File: src/rtl/calc_pkg.sv
// Shared definitions for the calculator keypad front end: command codes,
// scan FSM state encoding and the keypad position-to-code map.
package calc_pkg;

  localparam logic [3:0] CMD_ADD  = 4'hA;
  localparam logic [3:0] CMD_SUB  = 4'hB;
  localparam logic [3:0] CMD_MUL  = 4'hC;
  localparam logic [3:0] CMD_CLR  = 4'hD;
  localparam logic [3:0] CMD_EQ   = 4'hE;
  localparam logic [3:0] CMD_IDLE = 4'hF;

  typedef enum logic [2:0] {
    ST_SCAN         = 3'd0,
    ST_DEBOUNCE     = 3'd1,
    ST_EMIT         = 3'd2,
    ST_WAIT_RELEASE = 3'd3,
    ST_REPEAT       = 3'd4
  } scan_state_t;

  // r3c3 is unpopulated on the board and maps to idle.
  function automatic logic [3:0] key_code(input logic [1:0] row, input logic [1:0] col);
    logic [3:0] code;
    case ({row, col})
      4'b00_00: code = 4'h1;
      4'b00_01: code = 4'h2;
      4'b00_10: code = 4'h3;
      4'b00_11: code = CMD_ADD;
      4'b01_00: code = 4'h4;
      4'b01_01: code = 4'h5;
      4'b01_10: code = 4'h6;
      4'b01_11: code = CMD_SUB;
      4'b10_00: code = 4'h7;
      4'b10_01: code = 4'h8;
      4'b10_10: code = 4'h9;
      4'b10_11: code = CMD_MUL;
      4'b11_00: code = CMD_CLR;
      4'b11_01: code = 4'h0;
      4'b11_10: code = CMD_EQ;
      default:  code = CMD_IDLE;
    endcase
    return code;
  endfunction

  function automatic logic is_digit(input logic [3:0] code);
    return code <= 4'd9;
  endfunction

endpackage

File: src/rtl/keypad_sync.sv
// Two-flop synchroniser for asynchronous keypad inputs, cleared to zero
// by the asynchronous active-low reset.
module keypad_sync #(
  parameter int WIDTH = 4
) (
  input  logic             clock,
  input  logic             reset,
  input  logic [WIDTH-1:0] d,
  output logic [WIDTH-1:0] q
);

  logic [WIDTH-1:0] meta;

  always_ff @(posedge clock or negedge reset) begin
    if (!reset) begin
      meta <= '0;
      q    <= '0;
    end else begin
      meta <= d;
      q    <= meta;
    end
  end

endmodule

File: src/rtl/calc_keypad_scan.sv
// 4x4 matrix keypad scanner with debounce and ghost-key rejection feeding calc_top.cmd.
// Optional auto-repeat of digit keys is built when CALC_KEYPAD_REPEAT_EN is defined.
module calc_keypad_scan
  import calc_pkg::*;
#(
  parameter int SCAN_DIV       = 4,
  parameter int DEBOUNCE_SCANS = 3,
  parameter int CMD_HOLD       = 10,
  parameter int REPEAT_DELAY   = 32,
  parameter int REPEAT_RATE    = 8
) (
  input  logic       clock,
  input  logic       reset,
  input  logic [3:0] row_sense,
  output logic [3:0] col_drive,
  output logic [3:0] cmd,
  output logic       key_valid,
  output logic [2:0] EA
);

  localparam int DIV_W  = (SCAN_DIV > 1) ? $clog2(SCAN_DIV) : 1;
  localparam int CNT_W  = $clog2(DEBOUNCE_SCANS + 1);
  localparam int HOLD_W = $clog2(CMD_HOLD + 1);

  // Stage p0: synchronised rows
  logic [3:0] row_p0;

  keypad_sync #(.WIDTH(4)) u_sync (
    .clock (clock),
    .reset (reset),
    .d     (row_sense),
    .q     (row_p0)
  );

  logic [DIV_W-1:0] div_cnt;
  logic [1:0]       col;
  logic [1:0]       acc_n;
  logic [1:0]       acc_row;
  logic [1:0]       acc_col;
  logic [3:0]       cand_p1;
  logic             vld_p1;

  logic [3:0] pressed;
  logic [2:0] col_hits;
  logic [1:0] hit_row;
  logic [1:0] base_n;
  logic [2:0] sum_n;
  logic [1:0] next_n;
  logic [1:0] next_row;
  logic [1:0] next_col;

  assign pressed   = ~row_p0;
  assign col_drive = ~(4'b0001 << col);

  // Hit count saturates at 2: two or more keys in one scan is ghost/rollover.
  always_comb begin
    col_hits = 3'd0;
    hit_row  = 2'd0;
    for (int r = 0; r < 4; r++) begin
      if (pressed[r]) begin
        col_hits = col_hits + 3'd1;
        hit_row  = 2'(r);
      end
    end
    base_n   = (col == 2'd0) ? 2'd0 : acc_n;
    sum_n    = 3'(base_n) + col_hits;
    next_n   = (sum_n >= 3'd2) ? 2'd2 : sum_n[1:0];
    next_row = (col_hits != 3'd0) ? hit_row : acc_row;
    next_col = (col_hits != 3'd0) ? col : acc_col;
  end

  // Stage p1: scan result. Sampling in the last slot cycle means the rows seen
  // were driven by this column two cycles earlier, so SCAN_DIV must be >= 3.
  always_ff @(posedge clock or negedge reset) begin
    if (!reset) begin
      div_cnt <= '0;
      col     <= 2'd0;
      acc_n   <= 2'd0;
      acc_row <= 2'd0;
      acc_col <= 2'd0;
      cand_p1 <= CMD_IDLE;
      vld_p1  <= 1'b0;
    end else begin
      vld_p1 <= 1'b0;
      if (div_cnt == DIV_W'(SCAN_DIV - 1)) begin
        div_cnt <= '0;
        col     <= col + 2'd1;
        acc_n   <= next_n;
        acc_row <= next_row;
        acc_col <= next_col;
        if (col == 2'd3) begin
          vld_p1  <= 1'b1;
          cand_p1 <= (next_n == 2'd1) ? key_code(next_row, next_col) : CMD_IDLE;
        end
      end else begin
        div_cnt <= div_cnt + 1'b1;
      end
    end
  end

  scan_state_t       state;
  logic [3:0]        latched;
  logic [CNT_W-1:0]  deb_cnt;
  logic [HOLD_W-1:0] hold_cnt;
  logic              agree;
  logic              deb_done;

  assign agree    = vld_p1 && (cand_p1 == latched);
  assign deb_done = (int'(deb_cnt) + 1) >= DEBOUNCE_SCANS;
  assign EA       = 3'(state);

`ifdef CALC_KEYPAD_REPEAT_EN
  localparam int RPT_MAX = (REPEAT_DELAY > REPEAT_RATE) ? REPEAT_DELAY : REPEAT_RATE;
  localparam int RPT_W   = $clog2(RPT_MAX + 1);
  logic [RPT_W-1:0] rpt_cnt;
  logic             rpt_active;
`endif

  // Stage p2: command FSM; deb_cnt doubles as the release counter.
  always_ff @(posedge clock or negedge reset) begin
    if (!reset) begin
      state     <= ST_SCAN;
      latched   <= CMD_IDLE;
      cmd       <= CMD_IDLE;
      key_valid <= 1'b0;
      deb_cnt   <= '0;
      hold_cnt  <= '0;
`ifdef CALC_KEYPAD_REPEAT_EN
      rpt_cnt    <= '0;
      rpt_active <= 1'b0;
`endif
    end else begin
      case (state)
        ST_SCAN: begin
          if (vld_p1 && cand_p1 != CMD_IDLE) begin
            state   <= ST_DEBOUNCE;
            deb_cnt <= CNT_W'(1);
            latched <= cand_p1;
          end
        end
        ST_DEBOUNCE: begin
          if (vld_p1) begin
            if (agree) begin
              deb_cnt <= deb_cnt + 1'b1;
              if (deb_done) begin
                state     <= ST_EMIT;
                cmd       <= latched;
                key_valid <= 1'b1;
                hold_cnt  <= '0;
`ifdef CALC_KEYPAD_REPEAT_EN
                rpt_cnt   <= '0;
`endif
              end
            end else begin
              state <= ST_SCAN;
            end
          end
        end
        ST_EMIT: begin
`ifdef CALC_KEYPAD_REPEAT_EN
          // Keep counting held scans so the repeat cadence is measured from emission.
          if (agree) rpt_cnt <= rpt_cnt + 1'b1;
`endif
          if (int'(hold_cnt) >= CMD_HOLD - 1) begin
            cmd       <= CMD_IDLE;
            key_valid <= 1'b0;
            deb_cnt   <= '0;
`ifdef CALC_KEYPAD_REPEAT_EN
            state     <= rpt_active ? ST_REPEAT : ST_WAIT_RELEASE;
`else
            state     <= ST_WAIT_RELEASE;
`endif
          end else begin
            hold_cnt <= hold_cnt + 1'b1;
          end
        end
        ST_WAIT_RELEASE: begin
          if (vld_p1) begin
            if (cand_p1 == CMD_IDLE) begin
              if (deb_done) begin
                state   <= ST_SCAN;
                deb_cnt <= '0;
              end else begin
                deb_cnt <= deb_cnt + 1'b1;
              end
`ifdef CALC_KEYPAD_REPEAT_EN
              rpt_cnt <= '0;
`endif
            end else begin
              deb_cnt <= '0;
`ifdef CALC_KEYPAD_REPEAT_EN
              if (agree && is_digit(latched)) begin
                if ((int'(rpt_cnt) + 1) >= REPEAT_DELAY) begin
                  state      <= ST_REPEAT;
                  rpt_cnt    <= '0;
                  rpt_active <= 1'b1;
                end else begin
                  rpt_cnt <= rpt_cnt + 1'b1;
                end
              end else begin
                rpt_cnt <= '0;
              end
`endif
            end
          end
        end
`ifdef CALC_KEYPAD_REPEAT_EN
        ST_REPEAT: begin
          if (vld_p1) begin
            if (cand_p1 == CMD_IDLE) begin
              rpt_cnt <= '0;
              if (deb_done) begin
                state      <= ST_SCAN;
                deb_cnt    <= '0;
                rpt_active <= 1'b0;
              end else begin
                deb_cnt <= deb_cnt + 1'b1;
              end
            end else if (agree) begin
              deb_cnt <= '0;
              if ((int'(rpt_cnt) + 1) >= REPEAT_RATE) begin
                state     <= ST_EMIT;
                cmd       <= latched;
                key_valid <= 1'b1;
                hold_cnt  <= '0;
                rpt_cnt   <= '0;
              end else begin
                rpt_cnt <= rpt_cnt + 1'b1;
              end
            end else begin
              deb_cnt    <= '0;
              rpt_cnt    <= '0;
              rpt_active <= 1'b0;
              state      <= ST_WAIT_RELEASE;
            end
          end
        end
`endif
        default: state <= ST_SCAN;
      endcase
    end
  end

endmodule
File: config.mk
export PLATFORM = ihp-sg13g2
export DESIGN_NAME = calc_keypad_scan
export DESIGN_NICKNAME = d
export VERILOG_FILES = /design/src/rtl/calc_pkg.sv /design/src/rtl/keypad_sync.sv /design/src/rtl/calc_keypad_scan.sv
export SDC_FILE = /design/constraint.sdc
export NUM_CORES = 1
export LEC_CHECK = 0
export BUFFER_PORTS_ARGS = -buffer_cell sg13g2_buf_2
export CAP_MARGIN = 20
export CORE_UTILIZATION = 45
export DETAILED_ROUTE_END_ITERATION = 8
export HOLD_SLACK_MARGIN = 0.15
export MAX_ROUTING_LAYER = Metal4
export PLACE_DENSITY = 0.72
export SYNTH_ARGS = -nofsm -noshare
export SYNTH_HDL_FRONTEND = slang
export SYNTH_SLANG_ARGS = --single-unit
File: constraint.sdc
create_clock -name clock -period 1.21 [get_ports clock]
set_clock_uncertainty 0.05 [all_clocks]
set_input_delay 0.3025 -clock clock [delete_from_list [all_inputs] [get_ports clock]]
set_output_delay 0.3025 -clock clock [all_outputs]
set_load 0.1 [all_outputs]
Word level (Yosys, flattened, before mapping)
Memory sizes are Yosys's and may differ from the RTL's.
Index checks and enable logic that the tools add are counted.
{"block": "totals", "regBits": 41, "romBits": 64, "input_bits": 6, "memories": 1}
{"block": "classes", "n_addsub": 9, "order_cmp": 3, "eq_ne": 19, "shifts": 1, "muxes": 47, "bitwise_logic": 2, "n_reduce_logical": 13}
{"name": "(no name shown)", "words": 16, "width": 4, "rd": 1, "rd_ports_with_merged_regs": 0, "wr": 0, "line": "calc_pkg.sv:23", "rtl": "case ({row, col})"}
{"cell": "$mux 4", "count": 9}
{"cell": "$mux 3", "count": 11}
{"cell": "$mux 2", "count": 14}
{"cell": "$ne 2x2->1 const B", "count": 9}
{"cell": "$pmux 4 s2", "count": 2}
{"cell": "$pmux 3 s4", "count": 1}
{"cell": "$reduce_and 5->1", "count": 2}
{"cell": "$add 3x1->3 const B", "count": 3}
{"cell": "$mux 1", "count": 8}
{"cell": "$not 4->4", "count": 2}
{"cell": "$pmux 2 s4", "count": 1}
{"cell": "$reduce_and 7->1", "count": 1}
{"cell": "$add 2x1->2 const B", "count": 3}
{"cell": "$eq 3x2->1 const B", "count": 2}
{"cell": "$ge 3x2->1 const B", "count": 2}
{"cell": "$reduce_and 6->1", "count": 1}
{"cell": "$add 4x1->4 const B", "count": 1}
{"cell": "$eq 2x2->1 const B", "count": 2}
{"cell": "$eq 4x4->1", "count": 1}
{"cell": "$eq 4x4->1 const B", "count": 1}
{"cell": "$ge 4x4->1 const B", "count": 1}
{"cell": "$ne 4x4->1 const B", "count": 1}
{"cell": "$reduce_and 2->1", "count": 2}
{"cell": "$reduce_bool 4->1", "count": 1}
{"cell": "other kinds (12)", "count": 13}

Depth between registers and ports, before layout
Gate-level depths: netlist of run 1.
{"block": "logic_depth", "word_depth": 13, "depth_mapped": 7, "mapped_depth_nobuf": 6}

By module
Synthesis of run 1 repeated with hierarchy kept, for this count alone.
{"block": "hier_totals", "hier_cells": 224, "hier_area_um2": 3773.9}
{"mod": "calc_keypad_scan", "n_inst": 1, "cells_per_inst": 216, "area_per_inst_um2": 3382.0}
{"mod": "keypad_sync", "n_inst": 1, "cells_per_inst": 8, "area_per_inst_um2": 391.9}

Worst setup path before layout of run 1
No wires, ideal clock.
{"block": "synth_path", "path_kind": "register -> register", "start": "reg col[0]", "end": "reg cand_p1[0]", "setup_time_ps": 129, "t_arrival_ps": 1253, "required_time_ps": 1031, "setup_slack_ps": -222, "stages_incl_launch_ff": 6, "path_buffers": 0, "synth_period_minus_slack_ps": 1432, "cell_sequence": "dfrbpq_1 -> nand2_1 -> or2_2 -> inv_1 -> nand3_1 -> o21ai_1"}
{"block": "synth_via", "elab_chain_len": 7}
{"element": "start: declaration", "line": "calc_keypad_scan.sv:36", "rtl": "logic [1:0] col;"}
{"element": "start signal: assignment", "line": "calc_keypad_scan.sv:87", "rtl": "col <= col + 2'd1;"}
{"element": "$logic_not 2->1", "line": "calc_keypad_scan.sv:65", "rtl": "base_n = (col == 2'd0) ? 2'd0 : acc_n;"}
{"element": "$mux 2", "line": "calc_keypad_scan.sv:65"}
{"element": "$add 2x3->3", "line": "calc_keypad_scan.sv:66", "rtl": "sum_n = 3'(base_n) + col_hits;"}
{"element": "$ge 3x2->1", "line": "calc_keypad_scan.sv:67", "rtl": "next_n = (sum_n >= 3'd2) ? 2'd2 : sum_n[1:0];"}
{"element": "$mux 2", "line": "calc_keypad_scan.sv:67"}
{"element": "$eq 2x1->1", "line": "calc_keypad_scan.sv:93", "rtl": "cand_p1 <= (next_n == 2'd1) ? key_code(next_row, next_col) : CMD_IDLE;"}
{"element": "$mux 4", "line": "calc_keypad_scan.sv:93"}
{"element": "end signal: assignment", "line": "calc_keypad_scan.sv:93"}
{"element": "end: declaration", "line": "calc_keypad_scan.sv:40", "rtl": "logic [3:0] cand_p1;"}
Several ways; a longest one is shown, not always the timed one.
A chain may end at the register's enable or synchronous reset.

Worst setup path after layout of run 1
{"block": "layout_path", "start": "reg u_sync.q[0]", "end": "reg cand_p1[0]"}
{"block": "layout_via", "elab_chain_len": 13}
{"element": "start: declaration", "line": "keypad_sync.sv:9", "rtl": "output logic [WIDTH-1:0] q"}
{"element": "start signal: assignment", "line": "keypad_sync.sv:20", "rtl": "q <= meta;"}
{"element": "$not 4->4 *", "line": "calc_keypad_scan.sv:52", "rtl": "assign pressed = ~row_p0;"}
{"element": "$mux 1 *", "line": "calc_keypad_scan.sv:60", "rtl": "if (pressed[r]) begin"}
{"element": "$add 3x1->3", "line": "calc_keypad_scan.sv:61", "rtl": "col_hits = col_hits + 3'd1;"}
{"element": "$mux 3 *", "line": "calc_keypad_scan.sv:60"}
{"element": "$add 3x1->3", "line": "calc_keypad_scan.sv:61"}
{"element": "$mux 3 *", "line": "calc_keypad_scan.sv:60"}
{"element": "$add 3x1->3", "line": "calc_keypad_scan.sv:61"}
{"element": "$mux 3 *", "line": "calc_keypad_scan.sv:60"}
{"element": "$add 2x3->3", "line": "calc_keypad_scan.sv:66"}
{"element": "$ge 3x2->1", "line": "calc_keypad_scan.sv:67"}
{"element": "$mux 2", "line": "calc_keypad_scan.sv:67"}
{"element": "$eq 2x1->1", "line": "calc_keypad_scan.sv:93"}
{"element": "$mux 4 *", "line": "calc_keypad_scan.sv:93"}
Mark *: on every way between the ends. The rest lies on a longest branch, timed or not.

==> metrics.yaml, run 1 <==
status: "completed"
core_um2: 7640
grt_first_pass_wirelength_mm: 8.47
antenna_found_initial: 0
power.switching_uw: 412
internal_power_uw: 2220
drv_fanout: 0
port_buffers: 16
die_area_um2: 15200
antenna_cells: 0
final_cell_mix: "dfrbpq_1, buf_1, buf_2"
synth_area_um2: 3520
use_metal3_pct: 7.76
yosysWarnings: 1
fin_util_pct: 56.0
worstPathRequired_ns: 1.26
maxSlewViolCount: 0
cp-end-kind: "register"
grt_overflow: 0
share_seq_of_total_power_pct: 69.2
synth_seq_cells: 40
gp_congestion: 0.579
start_util_pct: 46.1
clk_pin_slew_ns: 0.04
hp-start: "cmd[2]$_DFFE_PN1P_"
syn_avg_cell_area_um2: 17.9
hpwl_mm: 3.66
fin_area_um2: 4280
multiInputGateArea_um2: 1380
rrSetupSlack_ns: 0.02
pwr-share-comb_pct: 6.3
clock.fmax_mhz: 843
final_hold_viol_count: 0
ir_drop_mv: 4.57
clock_latency_ns: 0.23
max_cap_violations: 0
grt_util_metal4_pct: 0
via_count: 1490
n_fill_cell: 420
seq_area_um2: 1980
route.detailed.drc: 0
layout_commonest_cell: "dfrbpq_1"
grt_util_all_layers_pct: 6.87
powerDensity_nw_per_um2: 615
grt.busiest_layer: "Metal2"
dpl_cell_area_um2: 3840
grt_max_degree: 9
fin_cells: 264
synth_nets: 203
netlist_instances: 197
path_max_fanout: 3
first_iter_violations: 41
period_minus_slack_ns: 1.19
r2r_start: "u_sync.q[0]$_DFF_PN0_"
ys_types: 28
worstPathArrival_ns: 1.23
ios: 18
detail-route-antenna-nets: 0
cts-root-buf: "buf_4"
finalCritPeriodShare_pct: 98.0
final_nets: 265
drt-total-wl_mm: 5.19
tns_ns: 0
start_kind: "register"
hold-worst-slack_ns: 0.239
taps: 0
use_metal2_pct: 12.6
cts_buffers: 9
cts_tree: "built"
fp.dieH_um: 123
crit_type: "reg -> reg"
area_growth_pct: 21.6
leakagePower_uw: 0.233
num_rows: 23
first_pass_iters: 4
timing.rr.end: "cand_p1[0]$_DFFE_PN1P_"
clockPowerShare_pct: 24.4
synth_seq_area_share_pct: 55.7
grt_pass1_vias: 1542
min_to: "cmd[2]$_DFFE_PN1P_"
finalSetupViolations: 0
wl_per_cell_um: 19.7
hold_depth: 2
vias_per_cell: 5.64
hold_class: "reg -> reg"
cts_buffer_depth: 2
chipWidth_um: 123
worst_pin_slew_ns: 0.247
dp_cells: 235
cts_max_level: 3
drive_above_1_share_pct: 22.3
cts_sinks: 40
r2r_cells: 6
slew_headroom_pct: 90.1
rsz0062_at_grt: "true"
swShare_pct: 15.6
[worst max-delay path, stage by stage, from the launching register on]
cell      delay (ns)
dfrbpq_2        0.20
xnor2_1         0.10
xnor2_1         0.16
xor2_1          0.15
mux2_2          0.13
nand3_1         0.15
o21ai_1         0.12
[how the worst max path moves through the flow]
stage | to | slack [ns] | depth (start not counted) | from
after global routing | cand_p1[0]$_DFFE_PN1P_ | -0.04 | 6 | u_sync.q[0]$_DFF_PN0_
after detailed placement | cand_p1[0]$_DFFE_PN1P_ | -0.04 | 6 | u_sync.q[0]$_DFF_PN0_
final | cand_p1[0]$_DFFE_PN1P_ | 0.02 | 6 | u_sync.q[0]$_DFF_PN0_
after CTS | cand_p1[0]$_DFFE_PN1P_ | 0.00006 | 6 | u_sync.q[2]$_DFF_PN0_
after global placement | cand_p1[1]$_DFFE_PN1P_ | 0.002 | 8 | u_sync.q[0]$_DFF_PN0_
after floorplan | cand_p1[2]$_DFFE_PN1P_ | 0.001 | 7 | u_sync.q[2]$_DFF_PN0_
[area by class of cell]
class                           count  share of cell area, %
Sequential cell                    40                   46.2
Multi-Input combinational cell    128                   32.4
Timing Repair Buffer               58                   14.3
Clock buffer                       16                   4.24
Inverter                           21                   2.67
Tie cell                            1                  0.170
[timing repair]
| action | in CTS | in global routing |
|---|---|---|
| setup buffers | 1 | 5 |
| endpoints found under the hold margin | 8 | 0 |
| gates resized for setup | 5 | 19 |
| endpoints found under the setup margin | 7 | 16 |
| pin swaps | 3 | 7 |
| hold buffers | 8 | 0 |
| cloned | 0 | 0 |
[layer usage]
layer	wire [um]	vias up
Metal5	0	-
Metal4	126	0
Metal3	2170	16
Metal2	2890	650
Metal1	-	824
[cells by family after synthesis]
| kind of cell | synth area share (%) |
|---|---|
| other | 0.206 |
| and+or+nand+nor | 17.8 |
| DFF | 55.7 |
| xor gates and xnor gates | 5.78 |
| buffers and inverters | 5.36 |
| muxes | 5.88 |
| AOI/OAI and AO/OA | 9.23 |
[metrics by stage]
stage                     power [uW]  setup WS [ns]
final                           2630         0.0239
after global routing            2720        -0.0427
after CTS                       2640      0.0000628
after detailed placement        1980        -0.0422
after global placement          1980        0.00179
after floorplan                 1930       0.000981
[sequential cells by signal (all words and copies together) (netlist names)]
name         count
vld_p1           1
latched          4
key_valid        1
u_sync.q         4
acc_col          2
acc_row          2
cand_p1          4
EA               2
acc_n            2
col              2
deb_cnt          2
div_cnt          2
cmd              4
hold_cnt         4
u_sync.meta      4
[Yosys cell counts (all sizes together)]
cell type | count | area share [%]
nand4 | 5 | 1.5
nand2b | 5 | 1.3
a21oi | 8 | 2.1
nor3 | 6 | 1.5
nand3 | 9 | 2.3
xnor2 | 11 | 4.5
nor2 | 6 | 1.2
dfrbpq | 40 | 56
and2 | 2 | 0.52
nor4 | 5 | 1.5
mux2 | 11 | 5.9
nand3b | 3 | 1.1
nor2b | 3 | 0.77
nand2 | 19 | 3.9
and4 | 2 | 0.83
xor2 | 3 | 1.2
or3 | 1 | 0.36
tielo | 1 | 0.21
a21o | 3 | 1.1
o21ai | 20 | 5.2
a22oi | 3 | 0.93
buf | 7 | 2.1
or2 | 3 | 0.88
inv | 21 | 3.2
[power groups by stage]
| stage | Sequential (uW) | Clock [uW] | Combinational (uW) |
|---|---|---|---|
| after floorplan | 1850 | 0 | 84.0 |
| after global placement | 1840 | 0 | 139 |
| after detailed placement | 1840 | 0 | 141 |
| after CTS | 1820 | 662 | 158 |
| after global routing | 1820 | 709 | 183 |
| final | 1820 | 643 | 167 |
Power figures use the tool's default switching activity.
==> run 2, diff against run 1 <==
--- a/config.mk
+++ b/config.mk
@@ -5,13 +5,14 @@
 export SDC_FILE = /design/constraint.sdc
 export NUM_CORES = 1
 export LEC_CHECK = 0
+export ABC_CLOCK_PERIOD_IN_PS = 1210
 export BUFFER_PORTS_ARGS = -buffer_cell sg13g2_buf_2
 export CAP_MARGIN = 20
-export CORE_UTILIZATION = 45
+export CORE_UTILIZATION = 43
 export DETAILED_ROUTE_END_ITERATION = 8
 export HOLD_SLACK_MARGIN = 0.15
 export MAX_ROUTING_LAYER = Metal4
-export PLACE_DENSITY = 0.72
+export PLACE_DENSITY = 0.7
 export SYNTH_ARGS = -nofsm -noshare
 export SYNTH_HDL_FRONTEND = slang
 export SYNTH_SLANG_ARGS = --single-unit
==> metrics.yaml, run 2 (synthesis gave the netlist of run 1 again) <==
status: "completed"
use_metal2_pct: 13.0
grt_pass1_vias: 1421
via_count: 1490
p_total_uw: 2630
cp_common_cell: "xnor2_1"
grt_max_degree: 9
cts_max_level: 3
fin_cells: 264
final_nets: 265
layout_commonest_cell: "buf_1"
drt-total-wl_mm: 5.29
grt_first_pass_wirelength_mm: 8.42
rsz0062_at_grt: "true"
grt_overflow: 0
hold-worst-slack_ns: 0.148
dp_cells: 231
max_cap_violations: 0
vias_per_cell: 5.64
clk_pin_slew_ns: 0.04
fp.dieH_um: 125
finalCritPeriodShare_pct: 94.8
crit_slowest_cell: "dfrbpq_2"
maxSlewViolCount: 0
cts_buffers: 9
powerDensity_nw_per_um2: 616
hpwl_mm: 3.63
leakagePower_uw: 0.247
route.detailed.drc: 0
worstPathRequired_ns: 1.26
worstPathArrival_ns: 1.19
slew_headroom_pct: 89.3
ios: 18
crit_type: "reg -> reg"
cts_buffer_depth: 2
cts_tree: "built"
path_cells: "xnor2_1, xnor2_1, xor2_1, mux2_2, nand3_1, o21ai_1"
max_stage_delay_ns: 0.20
start_kind: "register"
num_rows: 23
port_buffers: 16
tns_ns: 0
cp-end-kind: "register"
die_area_um2: 15700
path_max_fanout: 3
chipWidth_um: 125
grt_util_all_layers_pct: 6.81
ir_drop_mv: 4.62
grt_util_metal4_pct: 0
worst_pin_slew_ns: 0.267
detail-route-antenna-nets: 0
first_pass_iters: 4
final_hold_viol_count: 0
drv_fanout: 0
clock_latency_ns: 0.23
antenna_cells: 0
taps: 0
area_growth_pct: 21.2
finalSetupViolations: 0
use_metal3_pct: 7.28
final_cell_mix: "buf_1, dfrbpq_1, inv_1"
antenna_found_initial: 0
clock.fmax_mhz: 872
gp_congestion: 0.605
cts-root-buf: "buf_4"
wl_per_cell_um: 20.0
cts_sinks: 40
n_fill_cell: 431
start_util_pct: 45.1
core_um2: 7800
period_minus_slack_ns: 1.15
hold_class: "reg -> reg"
first_iter_violations: 82
drive_above_1_share_pct: 20.8
grt.busiest_layer: "Metal2"
run 2: cell types whose count changed in the layout (fill, tap and decap cells not counted):
cell and change:
buf_4 +1, buf_1 +5, a21oi_1 +1, dfrbpq_2 +1
a21oi_2 -1, dlygate4sd3_1 -1, buf_2 -5, dfrbpq_1 -1
run 2: worst paths after layout:
path                                           from                endpoint  slack [ns]  depth (start not counted)
hold reg to reg            u_sync.meta[0]$_DFF_PN0_   u_sync.q[0]$_DFF_PN0_        0.15                          0
min in group asynchronous                     reset  latched[2]$_DFFE_PN1P_        0.27                          1
hold / removal             u_sync.meta[0]$_DFF_PN0_   u_sync.q[0]$_DFF_PN0_        0.15                          0
setup / recovery              u_sync.q[2]$_DFF_PN0_  cand_p1[3]$_DFFE_PN1P_        0.06                          6
setup reg to reg              u_sync.q[2]$_DFF_PN0_  cand_p1[3]$_DFFE_PN1P_        0.06                          6
max in group asynchronous                     reset  deb_cnt[0]$_DFFE_PN0P_        0.54                          2
run 2: layer usage:
| metal | share of wire [%] | up-vias | wire length [um] |
|---|---|---|---|
| Metal1 | - | 833 | - |
| Metal2 | 58 | 625 | 3080 |
| Metal3 | 40 | 32 | 2090 |
| Metal4 | 2.2 | 0 | 115 |
| Metal5 | 0 | - | 0 |
run 2: what timing repair did:
action	CTS	global route
setup endpoints to repair	5	17
pin swaps	0	13
hold endpoints to repair	7	0
setup buffers	0	10
cloned	0	0
resized for setup	5	18
hold buffers	7	0
run 2: final cells by class:
| class | count | area [um2] | share of cell area (%) |
|---|---|---|---|
| clock buffers | 16 | 181 | 4.26 |
| inverters | 21 | 114 | 2.68 |
| multi-input cells | 128 | 1380 | 32.3 |
| flip-flops and latches | 40 | 1980 | 46.4 |
| tie cells | 1 | 7.26 | 0.170 |
| repair buffers | 58 | 602 | 14.1 |
run 2: critical path, delay by kind of cell (launching register included):
kind            cells  cell delay (ns)
flops               1             0.20
mux                 1             0.12
xor+xnor            3             0.37
compound gates      1             0.13
simple gates        1             0.15
run 2: power breakdown:
part / internal, uW / switching, uW
combinational: 76.5 / 86.5
sequential: 1800 / 17.8
clock: 337 / 303
run 2: metrics by stage:
step	area, um2	util [%]	setup WS, ns
final	4260	54.6	0.0626
after global routing	4260	54.6	-0.0274
after CTS	4130	52.9	0.00361
after detailed placement	3800	48.8	0.00949
after global placement	3800	48.8	0.0196
after floorplan	3540	-	0.000981
==> run 3, diff against run 2 <==
--- a/config.mk
+++ b/config.mk
@@ -13,6 +13,7 @@
 export HOLD_SLACK_MARGIN = 0.15
 export MAX_ROUTING_LAYER = Metal4
 export PLACE_DENSITY = 0.7
+export REMOVE_ABC_BUFFERS = 1
 export SYNTH_ARGS = -nofsm -noshare
 export SYNTH_HDL_FRONTEND = slang
 export SYNTH_SLANG_ARGS = --single-unit
==> metrics.yaml, run 3 (synthesis gave the netlist of run 1 again) <==
finalCritPeriodShare_pct: 106
slew_headroom_pct: 89.9
detail-route-antenna-nets: 0
antenna_found_initial: 0
final_hold_viol_count: 0
hpwl_mm: 3.73
wl_per_cell_um: 20.6
wl_metal4_um: 149
final_nets: 269
ir_drop_mv: 4.24
violations: "negative setup slack"
grt_first_pass_wirelength_mm: 8.88
p_total_uw: 2540
wl_metal2_mm: 3.03
path_max_fanout: 3
cts_buffer_depth: 2
cts_buffers: 9
drive_above_1_share_pct: 17.6
ios: 18
dp_cells: 236
fin_cells: 261
core_um2: 7800
status: "complete, but fails checks"
maxSlewViolCount: 0
first_iter_violations: 44
grt_overflow: 0
worst_pin_slew_ns: 0.254
top_layer_used: "Metal4"
via_count: 1524
cts_sinks: 40
dpl_cell_area_um2: 3810
num_rows: 23
grt_max_degree: 9
cp-end-kind: "register"
start_kind: "register"
cts_max_level: 3
crit_type: "reg -> reg"
setup_ws_ns: -0.0785
max_cap_violations: 0
layout_commonest_cell: "dfrbpq_1"
vias_per_cell: 5.84
route.metal3.wl_mm: 2.19
start_util_pct: 45.1
taps: 0
rsz0062_at_grt: "true"
cts_tree: "built"
clk_pin_slew_ns: 0.04
fin_area_um2: 4220
route.detailed.drc: 0
grt_pass1_vias: 1554
gp_congestion: 0.578
fp.dieH_um: 125
cts-root-buf: "buf_4"
grt_util_all_layers_pct: 7.13
area_growth_pct: 19.9
first_pass_iters: 4
finalSetupViolations: 4
leakagePower_uw: 0.248
chipWidth_um: 125
n_fill_cell: 425
port_buffers: 16
die_area_um2: 15700
worstPathRequired_ns: 1.26
drt-total-wl_mm: 5.37
final_cell_mix: "dfrbpq_1, buf_1, inv_1"
clock_latency_ns: 0.22
powerDensity_nw_per_um2: 601
worstPathArrival_ns: 1.34
antenna_cells: 0
clock.fmax_mhz: 776
drv_fanout: 0
hold_class: "reg -> reg"
period_minus_slack_ns: 1.29
## run 3: changes by cell type in the layout (fill, tap and decap cells not counted)
cell and delta:
buf_1 -4, dfrbpq_2 -8, dfrbpq_1 +8, buf_4 +2, buf_8 -1, nand2_2 -2
nand2_1 +2
## run 3: power by group
part | internal (uW) | switching (uW)
clock network | 272 | 272
logic | 80.6 | 89.5
registers | 1800 | 18.7
total | 2160 | 380
## run 3: final timing paths
path | startpoint | endpoint | slack [ns] | depth (start not counted)
setup / recovery | u_sync.q[2]$_DFF_PN0_ | cand_p1[2]$_DFFE_PN1P_ | -0.08 | 8
hold / removal | u_sync.meta[2]$_DFF_PN0_ | u_sync.q[2]$_DFF_PN0_ | 0.15 | 0
setup reg to reg | u_sync.q[2]$_DFF_PN0_ | cand_p1[2]$_DFFE_PN1P_ | -0.08 | 8
hold reg to reg | u_sync.meta[2]$_DFF_PN0_ | u_sync.q[2]$_DFF_PN0_ | 0.15 | 0
max in group asynchronous | reset | hold_cnt[0]$_DFFE_PN0P_ | 0.55 | 2
min in group asynchronous | reset | cand_p1[0]$_DFFE_PN1P_ | 0.35 | 2
## run 3: timing repair
action,4_1_cts,5_1_grt
setup endpoints to repair,6,18
endpoints found under the hold margin,7,0
hold buffers,7,0
setup buffers,6,3
pin swaps,5,7
gates resized for setup,3,17
## run 3: metrics by stage
| step | util, % | hold WS [ns] | setup TNS (ns) | setup slack [ns] |
|---|---|---|---|---|
| CTS | 52.7 | 0.157 | -0.0191 | -0.0191 |
| detailed placement | 48.8 | 0.134 | -0.170 | -0.0600 |
| floorplan | - | 0.134 | -1.54 | -0.222 |
| global placement | 48.8 | 0.134 | 0 | 0.000221 |
| global route | 54.1 | 0.162 | -0.547 | -0.140 |
| finish | 54.1 | 0.155 | -0.236 | -0.0785 |
## run 3: worst max-delay path: stages (launching register included)
cell and delay [ns]:
dfrbpq_2 0.21, nand4_1 0.18, buf_2 0.15, buf_8 0.08, mux2_2 0.15, xnor2_1 0.10
a22oi_1 0.09, nand4_1 0.10, o21ai_1 0.05
## run 3: final cells by class
type                       instances  area [um2]  area share [%]
inverter                          21         114            2.71
timing repair buffer              62         630            14.9
clock buffer                       9         131            3.10
multi-input combinational        128        1370            32.5
sequential                        40        1970            46.6
tie                                1        7.26           0.172
## run 3: per-layer routing
metal,up-vias,global-route usage [%]
Metal4,0,0
Metal2,672,13.3
Metal5,-,-
Metal3,25,7.83
Metal1,827,-
